--- config.mk ---
export PLATFORM = ihp-sg13g2
export DESIGN_NAME = prewish_blinky
export DESIGN_NICKNAME = d
export VERILOG_FILES = /design/src/rtl/prewish_blinky.sv
export SDC_FILE = /design/constraint.sdc
export NUM_CORES = 1
export LEC_CHECK = 0
export BUFFER_PORTS_ARGS = -buffer_cell sg13g2_buf_2
export CORE_UTILIZATION = 35
export CTS_BUF_LIST = sg13g2_buf_2 sg13g2_buf_4 sg13g2_buf_8
export DETAILED_ROUTE_END_ITERATION = 16
export SLEW_MARGIN = 30
export SYNTH_ARGS = -nofsm -noshare
export SYNTH_HDL_FRONTEND = slang
export SYNTH_SLANG_ARGS = --single-unit
export TNS_END_PERCENT = 1
--- constraint.sdc ---
create_clock -name CLK_I -period 1.1 [get_ports CLK_I]
set_input_delay 0.055 -clock CLK_I [delete_from_list [all_inputs] [get_ports CLK_I]]
set_output_delay 0.055 -clock CLK_I [all_outputs]
set_load 0.05 [all_outputs]
--- src/rtl/prewish_blinky.sv ---
// Blinks an 8-bit mask out on o_led, MSB first, TICK_DIV clocks per bit.
// A rising edge on STB_I loads a new mask. A mask of zero parks the block in IDLE.
module prewish_blinky #(
  parameter int TICK_DIV = 16
) (
  input  logic       CLK_I,
  input  logic       RST_I,
  input  logic       STB_I,
  input  logic [7:0] DAT_I,
  output logic       ACK_O,
  output logic       o_led,
  output logic       o_cycle
);

  localparam int CNT_W = (TICK_DIV > 1) ? $clog2(TICK_DIV) : 1;
  localparam logic [CNT_W-1:0] CNT_LAST = CNT_W'(TICK_DIV - 1);

  localparam logic [0:0] ST_IDLE = 1'b0;
  localparam logic [0:0] ST_RUN  = 1'b1;

  logic [0:0]       state_q, state_d;
  logic [7:0]       mask_q, mask_d;
  logic [2:0]       idx_q, idx_d;
  logic [CNT_W-1:0] cnt_q, cnt_d;
  logic             stb_prev_q, stb_prev_d;
  logic             ack_q, ack_d;
  logic             cycle_q, cycle_d;
  logic             load;

  assign load = STB_I & ~stb_prev_q;

  always_comb begin
    state_d    = state_q;
    mask_d     = mask_q;
    idx_d      = idx_q;
    cnt_d      = cnt_q;
    stb_prev_d = STB_I;
    ack_d      = 1'b0;
    cycle_d    = 1'b0;

    // A load takes priority over the bit-advance, so a collision never pulses o_cycle.
    if (load) begin
      mask_d  = DAT_I;
      idx_d   = 3'd7;
      cnt_d   = '0;
      ack_d   = 1'b1;
      state_d = (DAT_I != 8'h00) ? ST_RUN : ST_IDLE;
    end else if (state_q == ST_RUN) begin
      if (cnt_q == CNT_LAST) begin
        cnt_d   = '0;
        idx_d   = idx_q - 3'd1;
        cycle_d = (idx_q == 3'd0);
      end else begin
        cnt_d = cnt_q + CNT_W'(1);
      end
    end
  end

  // stb_prev resets high so a strobe held through reset release is not a load.
  always_ff @(posedge CLK_I or negedge RST_I) begin
    if (!RST_I) begin
      state_q    <= ST_IDLE;
      mask_q     <= 8'h00;
      idx_q      <= 3'd7;
      cnt_q      <= '0;
      stb_prev_q <= 1'b1;
      ack_q      <= 1'b0;
      cycle_q    <= 1'b0;
    end else begin
      state_q    <= state_d;
      mask_q     <= mask_d;
      idx_q      <= idx_d;
      cnt_q      <= cnt_d;
      stb_prev_q <= stb_prev_d;
      ack_q      <= ack_d;
      cycle_q    <= cycle_d;
    end
  end

  assign ACK_O   = ack_q;
  assign o_cycle = cycle_q;
  assign o_led   = (state_q == ST_RUN) & mask_q[idx_q];

endmodule

After elaboration in Yosys (flattened, before gate mapping)
Cells that the tools add are included.
{"block": "word_totals", "regBits": 19, "in_bits": 11, "word_cells": 32}
{"block": "classes", "add_sub_neg": 2, "order_cmp": 1, "n_eq_ne": 1, "muxes": 13, "bitwise": 3, "reduce_logical": 5}
{"op": "4-bit two-way mux", "n": 3}
{"op": "3-bit two-way mux", "n": 3}
{"op": "8-bit nonzero test", "n": 1}
{"op": "1-bit two-way mux", "n": 6}
{"op": "4-bit by 1-bit adder with 4-bit output, second input constant", "n": 1}
{"op": "4-bit equality test, second input constant", "n": 1}
{"op": "3-bit by 4-bit less-than comparator with 1-bit output, second input constant", "n": 1}
{"op": "2-bit nonzero test", "n": 2}
{"op": "1-bit binary-select mux with 3-bit select", "n": 1}
{"op": "3-bit logical NOT", "n": 1}
{"op": "3-bit by 1-bit subtractor with 3-bit output, second input constant", "n": 1}
{"op": "1-bit bitwise AND", "n": 2}
{"op": "2-bit AND reduction", "n": 1}
{"op": "1-bit inverter", "n": 1}

Depth between registers and ports, before layout
Gate-level depths: netlist of run 1.
{"block": "logic_depth", "word_depth": 4, "ltp_mapped": 4}

Worst setup path before layout of run 1
OpenSTA, ideal clock, no wires.
{"block": "synth_timing", "kind": "register -> register", "startpoint": "register state_q", "endpoint": "register idx_q[2]", "setup_time_ns": 0.122, "arrival_ns": 0.765, "setup_slack_ns": 0.213, "path_stages_with_launch": 4, "path_cell_list": "dfrbpq_1 -> and4_2 -> and4_1 -> mux2_1"}
{"block": "synth_between", "elab_chain_cells": 2}
{"element": "start, declared", "line": "21", "rtl": "logic [0:0] state_q, state_d;"}
{"element": "start signal, assigned", "line": "70", "rtl": "state_q <= state_d;"}
{"element": "2-bit nonzero test (no source line)"}
{"element": "2-bit AND reduction (no source line)"}
{"element": "end signal, assigned", "line": "72", "rtl": "idx_q <= idx_d;"}
{"element": "end, declared", "line": "23", "rtl": "logic [2:0] idx_q, idx_d;"}
Every way passes these cells.
A chain may end at the register's enable or synchronous reset.

Worst setup path in the final report of run 1
{"block": "layout_timing", "startpoint": "register idx_q[2]", "endpoint": "output port o_led"}
{"block": "layout_between", "elab_chain_cells": 3}
{"element": "1-bit binary-select mux with 3-bit select", "line": "82", "rtl": "assign o_led = (state_q == ST_RUN) & mask_q[idx_q];"}
{"element": "1-bit two-way mux (not written as such)", "line": "82"}
{"element": "1-bit bitwise AND", "line": "82"}
{"element": "end, declared", "line": "11", "rtl": "output logic o_led,"}
Every way passes these cells. The select of a mux whose other input is x is not followed.

==> out/results.ini, run 1 <==
[run_status]
status=completed

[global_route]
grt_pass1_vias=609
antenna_found_initial=0
gr-total-overflow=0
grt_pass1_wl_mm=3.70
grt_use_total=0.0352
grt_max_degree=9

[clock_tree]
cts_root_buf=buf_2
cts.htree.levels=2
postCtsSetupRepairBufs=0
clk_path_buf_depth=2
cts_tree=built
clk_latency_ns=0.19
cts_inserted_buffers=5
cts_sinks=19
path_clk_slew_ns=0.05

[route]
vias=522
dr.first_iter.drc_count=24
drtPass1Iterations=4
metal3_length_mm=1.03
wl_metal2_mm=1.22
drt-total-wl_mm=2.26
route.metal4.wl_um=12
drc=0
routed_via_density=5.80
drtAntennaViolNets=0
routedWlPerCell_um=25.1

[floorplan]
initial_core_util=0.362
taps=0
rows=17
io_pins=14
dieArea_um2=10200
chipHeight_um=101
core_um2=4230
fp.dieW_um=101

[power]
leakagePower_nw=163
vdd.ir_drop.worst_uv=3170
power_density_nw_per_um2=858
power.total_mw=1.50

[synth]
yosys_warnings=1
synth_cells=67
ys_seq_area_frac=0.609
syn_area_um2=1530
ys_seq_elements=19
synth_cell_types=20
syn_area_per_cell_um2=22.8
syn_nets=78

[sta]
post-route-min-period_ns=1.02
rsz0062_at_grt=no
setup_tns_ns=0
tightest_slew_ns=0.223
fin_crit_sh=0.930
fmaxAchievable_mhz=977
slew_viol_final=0
slew_headroom=0.911
hold_viol_final=0
finalSetupViolCount=0
clock_skew_ns=0.00260
drv_fanout=0
holdWs_ns=0.0558

[setup_path]
cp-start-kind=flip-flop
r2r_end=idx_q[2]
worstPathRequired_ns=1.04
r2r_start=state_q
cp_max_fo=6
cp_data_arrival_time_ns=0.97
endpoint_kind=output port
r2r_cells=3
r2r_setup_slack_ns=0.15
worstSetupPathType=reg -> out

[layout]
final_layout_size_suffix_gt1_frac=0.244
finalInstanceArea_um2=1750
fillCellCount=260
nets=102
syn2layout_area_growth_pct=14.5
final_cells=90
insertedDiodeCount=0

[hold_path]
hold_end=mask_q[3]
min_path_type=in -> reg
min_path_cells=2
hold_start=DAT_I[3]

[placement]
placed_cell_area_um2=1670
portBuffers=13
post-dp-hpwl_mm=1.75
gp_congestion=0.502
dpl.cell_count=83

[run]
drv_cap=0

report_power, final:
group / total, mW / internal [mW] / switching (mW)
Clock: 0.233 / 0.0928 / 0.140
Combinational: 0.158 / 0.0931 / 0.0651
Sequential: 1.11 / 1.06 / 0.0530
Total: 1.50 / 1.24 / 0.258
synth_stat cells:
cell	number	area, um2
nor4_1	2	21.8
xor2_1	2	29.0
mux2_1	11	200
mux4_1	1	38.1
nand2b_1	3	27.2
dfrbpq_1	19	931
and2_1	3	27.2
buf_2	1	9.07
nand3_1	2	18.1
a21oi_1	1	9.07
a221oi_1	1	14.5
nand4_1	2	21.8
nand2_1	3	21.8
and4_2	1	16.3
a21o_1	1	12.7
nor2_1	6	43.5
inv_1	3	16.3
and4_1	2	29.0
xnor2_1	2	29.0
or3_1	1	12.7
cell usage in the layout, fill, tap and decap left out:
master	Yosys	final
dfrbpq_2	0	1
buf_2	1	18
dlygate4sd3_1	0	1
buf_1	0	2
and4_1	2	2
a21oi_1	1	1
nand3_1	2	2
dfrbpq_1	19	18
inv_1	3	4
nor2_1	6	6
xnor2_1	2	2
or3_1	1	1
and2_1	3	3
mux4_1	1	1
xor2_1	2	2
nor4_1	2	2
a21o_1	1	1
nand4_1	2	2
buf_4	0	2
and4_2	1	1
a221oi_1	1	1
nand2_1	3	3
mux2_1	11	11
nand2b_1	3	3
what timing repair did:
item,in CTS,in global routing
hold endpoints to repair,1,0
endpoints found under the setup margin,0,1
gates resized for setup,0,2
hold buffers,1,0
area by class of cell:
type	count	area [um2]	area share
Timing Repair Buffer	18	178	0.102
Clock inverter	1	5.44	0.00311
Sequential cell	19	933	0.533
Inverter	3	16.3	0.00934
Clock buffer	5	45.4	0.0259
Multi-Input combinational cell	44	572	0.327
routing by layer:
| layer | vias up | part of all wire | track usage |
|---|---|---|---|
| Metal1 | 299 | - | - |
| Metal2 | 220 | 0.54 | 0.0917 |
| Metal3 | 3 | 0.46 | 0.0543 |
| Metal4 | 0 | 0.0053 | 0 |
| Metal5 | - | 0 | 0 |
flip-flops by register name (all words and copies together) (netlist names):
| name | cells |
|---|---|
| ACK_O | 1 |
| idx_q | 3 |
| state_q | 1 |
| cnt_q | 4 |
| stb_prev_q | 1 |
| o_cycle | 1 |
| mask_q | 8 |
metrics by stage:
stage / worst slack (ns) / utilization
finish: 0.0769 / 0.414
CTS: 0.0113 / 0.412
detailed placement: 0.164 / 0.396
global placement: 0.185 / 0.396
floorplan: 0.213 / -
global route: 0.00717 / 0.414
worst max-delay path: stages (launching register included):
cell,delay [ns]
dfrbpq_2,0.22
mux4_1,0.20
nand2b_1,0.07
and4_1,0.15
buf_4,0.13
cells by family after synthesis:
kind of cell	count (synthesis)	share of synthesized area
xor+xnor	4	0.0380
simple gates	25	0.157
compound gates	3	0.0238
mux	12	0.156
flops	19	0.609
buf+inv	4	0.0166
worst max-delay path by stage:
stage	slack, ns	from	to
after global routing	0.007	idx_q[2]	o_led
after CTS	0.01	idx_q[2]	o_led
after global placement	0.18	state_q	idx_q[2]
after detailed placement	0.16	state_q	idx_q[2]
after floorplan	0.21	state_q	idx_q[2]
final	0.08	idx_q[2]	o_led
Note: power is estimated with default switching activity, not from simulation.
==> run 2, diff against run 1 <==
Settings changed: CORE_AREA from default to 18 18 81 84, CORE_UTILIZATION 35 to default, DIE_AREA from default to 0 0 99 102, GPL_TIMING_DRIVEN from default to 0.
Clock period 1.1 ns to 0.86 ns, I/O delays scaled along.
==> out/results.ini, run 2 (synthesis gave the netlist of run 1 again) <==
[run]
drv_cap=0  ; unchanged

[floorplan]
fp.dieW_um=99  ; was 101 um
taps=0  ; unchanged
core_um2=4010  ; was 4230 um2
chipHeight_um=102  ; was 101 um
initial_core_util=0.381  ; was 0.362
dieArea_um2=10100  ; was 10200 um2
rows=17  ; unchanged
io_pins=14  ; unchanged

[layout]
insertedDiodeCount=0  ; unchanged
layout_common_cells=buf_2 (20), dfrbpq_1 (16), mux2_1 (11), nor2_1 (6)  ; was dfrbpq_1 (18), buf_2 (18), mux2_1 (11), nor2_1 (6), inv_1 (4)
final_layout_size_suffix_gt1_frac=0.287  ; was 0.244
nets=104  ; was 102
top_register=mask_q  ; unchanged
final_common_cell=buf_2
finish.utilization=0.448  ; was 0.414
syn2layout_area_growth_pct=17.7  ; was 14.5%
largest_register_ffs=8  ; unchanged
final_cells=94  ; was 90
reg.largest.list=mask_q: 8 flops, cnt_q: 4 flops, idx_q: 3 flops  ; unchanged

[power]
clockPowerShare=0.179  ; was 0.155
vdd.ir_drop.worst_uv=4360  ; was 3170 uV
leakagePower_nw=147  ; was 163 nW
combPwrFrac=0.108  ; was 0.105
internal_power_mw=1.65  ; was 1.24 mW
p_switching_mw=0.350  ; was 0.258 mW
power.share.switching=0.175  ; was 0.172
seq_power_share=0.713  ; was 0.740
power_density_nw_per_um2=1110  ; was 858 nW/um2

[global_route]
grt_pass1_vias=626  ; was 609
grt_max_degree=9  ; unchanged
antenna_found_initial=0  ; unchanged
grt_use_total=0.0403  ; was 0.0352
grt_pass1_wl_mm=4.10  ; was 3.70 mm
gr-total-overflow=0  ; unchanged

[run_status]
status=finished, violations left  ; was completed
violations=setup timing

[route]
routedWlPerCell_um=25.5  ; was 25.1 um
drt-total-wl_mm=2.40  ; was 2.26 mm
drtAntennaViolNets=0  ; unchanged
routed_via_density=5.94  ; was 5.80
dr.first_iter.drc_count=52  ; was 24
vias=558  ; was 522
drtPass1Iterations=4  ; unchanged
drc=0  ; unchanged

[clock_tree]
cts_tree=built  ; unchanged
cts_sinks=19  ; unchanged
clk_path_buf_depth=2  ; unchanged
cts_inserted_buffers=5  ; unchanged
cts_root_buf=buf_2  ; unchanged
cts.htree.levels=2  ; unchanged
clk_latency_ns=0.20  ; was 0.19 ns
path_clk_slew_ns=0.06  ; was 0.05 ns

[sta]
slew_headroom=0.906  ; was 0.911
drv_fanout=0  ; unchanged
rsz0062_at_grt=yes  ; was no
fmaxAchievable_mhz=1010
hold_viol_final=0  ; unchanged
setup_tns_ns=-0.210  ; was 0 ns
clock_skew_ns=0.00573  ; was 0.00260 ns
finalWorstSetupSlack_ns=-0.130  ; was 0.0769 ns
fin_crit_sh=1.15
tightest_slew_ns=0.235  ; was 0.223 ns
finalSetupViolCount=3  ; was 0
post-route-min-period_ns=0.990
slew_viol_final=0  ; unchanged

[hold_path]
min_path_type=in -> reg  ; unchanged

[setup_path]
cp-start-kind=flip-flop  ; unchanged
worstPathRequired_ns=0.82  ; was 1.04 ns
cp_data_arrival_time_ns=0.95  ; was 0.97 ns
crit_path_cell_trace=mux4_1 > nand2b_1 > and4_1 > buf_8  ; was mux4_1 > nand2b_1 > and4_1 > buf_4
cp_slowest_cell=dfrbpq_2  ; unchanged
cp_max_fo=4  ; was 6
slowest_delay_ns=0.22  ; about the same
worstSetupPathType=reg -> out  ; unchanged
crit_family=simple AND/OR/NAND/NOR gates  ; was flip-flops
endpoint_kind=output port  ; unchanged
cp_num_buf_inv=1  ; unchanged

[placement]
place_ws_ns=-0.0693  ; was 0.164 ns
gp_congestion=0.491  ; was 0.502
post-dp-hpwl_mm=1.82  ; was 1.75 mm
portBuffers=13  ; unchanged
dpl.cell_count=84  ; was 83

==> run 2: changes by cell type in the layout (fill, tap and decap cells not counted), sizes merged <==
cell  previous run  this run
buf             22        26
==> run 2: cell type report <==
class / instances / area (um2)
plain buffers: 1 / 9.07
clock buffers: 7 / 63.5
clock inverters: 1 / 5.44
fillers: 242 / 2210
inverters: 3 / 16.3
multi-input cells: 44 / 575
flip-flops and latches: 19 / 936
repair buffers: 19 / 192
==> run 2: final timing paths <==
path	start	end	slack, ns	cells after the start
hold / removal	DAT_I[5]	mask_q[5]	0.04	2
setup / recovery	idx_q[2]	o_led	-0.13	4
min in group asynchronous	RST_I	state_q	0.15	2
max in group asynchronous	RST_I	mask_q[4]	0.40	3
setup reg to reg	cnt_q[0]	idx_q[2]	-0.08	3
hold reg to reg	mask_q[2]	mask_q[2]	0.32	1
==> run 2: power by group through the flow <==
stage | registers [mW] | clock network (mW) | logic, mW
finish | 1.42 | 0.358 | 0.215
global route | 1.44 | 0.408 | 0.241
CTS | 1.43 | 0.366 | 0.217
detailed placement | 1.44 | 0 | 0.201
global placement | 1.43 | 0 | 0.190
floorplan | 1.42 | 0 | 0.140
==> run 2: metal layers <==
layer,wire length (um),global-route usage,vias to the layer above,share of wire
Metal2,1260,0.102,244,0.53
Metal1,-,-,304,-
Metal5,0,0,-,0
Metal4,34,0,0,0.014
Metal3,1100,0.0624,10,0.46
==> run 2: repair_timing <==
action | 4_1_cts | 5_1_grt
endpoints found under the hold margin | 1 | 0
hold buffers | 1 | 0
setup endpoints to repair | 11 | 6
setup buffers | 1 | 0
resized for setup | 6 | 1
pin swaps | 0 | 0
==> run 2: metrics by stage <==
step / area, um2 / hold slack, ns / power (mW)
floorplan: 1530 / 0.0938 / 1.56
global placement: 1650 / 0.169 / 1.62
detailed placement: 1680 / 0.173 / 1.64
CTS: 1790 / 0.0346 / 2.01
global route: 1800 / 0.00761 / 2.09
finish: 1800 / 0.0381 / 2.00
==> run 3, diff against run 2 <==
Clock period 0.86 ns to 1.1 ns, I/O delays scaled along.
==> out/results.ini, run 3 (synthesis gave the netlist of run 1 again) <==
[run_status]
status=completed  ; was finished, violations left

[route]
dr.first_iter.drc_count=21  ; was 52
drc=0  ; unchanged
routed_via_density=5.99  ; was 5.94
vias=545  ; was 558
routedWlPerCell_um=26.1  ; was 25.5 um
drtPass1Iterations=2  ; was 4
drtAntennaViolNets=0  ; unchanged
drt-total-wl_mm=2.38  ; was 2.40 mm

[layout]
final_layout_size_suffix_gt1_frac=0.242  ; was 0.287
layout_common_cells=buf_2 (19), dfrbpq_1 (18), mux2_1 (11), nor2_1 (6), inv_1 (4)  ; was buf_2 (20), dfrbpq_1 (16), mux2_1 (11), nor2_1 (6)
syn2layout_area_growth_pct=15.2  ; was 17.7%
final_cells=91  ; was 94
reg.largest.list=mask_q: 8 flops, cnt_q: 4 flops, idx_q: 3 flops  ; unchanged
multi_input_area_um2=572  ; was 575 um2
top_register=mask_q  ; unchanged
insertedDiodeCount=0  ; unchanged
final_common_cell=buf_2  ; unchanged
largest_register_ffs=8  ; unchanged
nets=103  ; was 104
seq_area_um2=933  ; was 936 um2
fillCellCount=242  ; unchanged

[clock_tree]
cts_inserted_buffers=5  ; unchanged
clk_latency_ns=0.19  ; was 0.20 ns
clk_path_buf_depth=2  ; unchanged
path_clk_slew_ns=0.06  ; about the same
cts.htree.levels=2  ; unchanged
cts_root_buf=buf_2  ; unchanged
cts_sinks=19  ; unchanged
cts_tree=built  ; unchanged

[global_route]
grt_pass1_wl_mm=4.00  ; was 4.10 mm
antenna_found_initial=0  ; unchanged
grt_max_degree=9  ; unchanged
grt_pass1_vias=626  ; unchanged
gr-total-overflow=0  ; unchanged
grt_use_total=0.0383  ; was 0.0403

[sta]
holdWs_ns=0.0584  ; was 0.0381 ns
slew_viol_final=0  ; unchanged
fin_crit_sh=0.924
drv_fanout=0  ; unchanged
setup_tns_ns=0  ; was -0.210 ns
finalSetupViolCount=0  ; was 3
hold_viol_final=0  ; unchanged
slew_headroom=0.909  ; was 0.906
fmaxAchievable_mhz=984
tightest_slew_ns=0.229  ; was 0.235 ns
post-route-min-period_ns=1.02
clock_skew_ns=0.00574  ; was 0.00573 ns
rsz0062_at_grt=no  ; was yes

[power]
vdd.ir_drop.worst_uv=3520  ; was 4360 uV
leakagePower_nw=148  ; was 147 nW
power_density_nw_per_um2=858  ; was 1110 nW/um2

[hold_path]
min_path_type=in -> reg  ; unchanged

[placement]
portBuffers=13  ; unchanged
post-dp-hpwl_mm=1.79  ; was 1.82 mm
gp_congestion=0.498  ; was 0.491
dpl.cell_count=84  ; unchanged

[floorplan]
rows=17  ; unchanged
fp.dieW_um=99  ; unchanged
io_pins=14  ; unchanged
initial_core_util=0.381  ; unchanged
taps=0  ; unchanged
chipHeight_um=102  ; unchanged
dieArea_um2=10100  ; unchanged
core_um2=4010  ; unchanged

[setup_path]
endpoint_kind=output port  ; unchanged
cp_data_arrival_time_ns=0.96  ; was 0.95 ns
worstPathRequired_ns=1.04  ; was 0.82 ns
worstSetupPathType=reg -> out  ; unchanged
cp_max_fo=6  ; was 4
cp-start-kind=flip-flop  ; unchanged

[run]
drv_cap=0  ; unchanged

==> run 3: cell count changes in the layout (fill, tap and decap cells not counted) <==
cell / change
nand2_1: +1
dfrbpq_1: +2
buf_2: -1
buf_4: -1
nand2_2: -1
dfrbpq_2: -2
buf_1: -1
==> run 3: worst paths after layout <==
check,slack [ns],cells past startpoint,startpoint,to
worst min-delay path,0.06,2,DAT_I[5],mask_q[5]
worst min register to register,0.32,1,mask_q[4],mask_q[4]
max in group asynchronous,0.63,3,RST_I,cnt_q[0]
worst max register to register,0.10,3,state_q,idx_q[2]
worst max-delay path,0.08,4,idx_q[2],o_led
min in group asynchronous,0.16,2,RST_I,mask_q[7]
==> run 3: worst max-delay path, stage by stage (launching register included) <==
cell and delay, ns:
dfrbpq_2 0.23, mux4_1 0.21, nand2b_1 0.07, and4_1 0.17
buf_8 0.10
==> run 3: metal layers <==
layer	global-route usage	wire (um)
Metal4	0	9
Metal3	0.0661	1140
Metal5	0	0
Metal2	0.0889	1230
==> run 3: area by class of cell <==
cell class                      instances  share of cell area
Clock buffer                            5              0.0258
Sequential cell                        19               0.530
Inverter                                3             0.00928
Timing Repair Buffer                   18               0.102
Buffer                                  1             0.00515
Clock inverter                          1             0.00309
Multi-Input combinational cell         44               0.325
==> run 3: stage by stage <==
stage | power [mW] | setup WS, ns | utilization | cell area (um2)
after floorplan | 1.22 | 0.213 | - | 1530
after global placement | 1.27 | 0.133 | 0.410 | 1650
after detailed placement | 1.28 | 0.0966 | 0.418 | 1670
after CTS | 1.51 | 0.0354 | 0.435 | 1740
after global routing | 1.57 | 0.00298 | 0.439 | 1760
final | 1.51 | 0.0838 | 0.439 | 1760
==> run 3: timing repair <==
item,in CTS,in global routing
hold endpoints to repair,1,0
setup buffers,0,0
hold buffers,1,0
gates resized for setup,1,3
setup endpoints to repair,1,3
==> run 3: where the power goes <==
part | switching [mW] | total (mW) | internal, mW
sequential | 0.0507 | 1.11 | 1.06
clock | 0.142 | 0.235 | 0.0929
combinational | 0.0692 | 0.167 | 0.0976
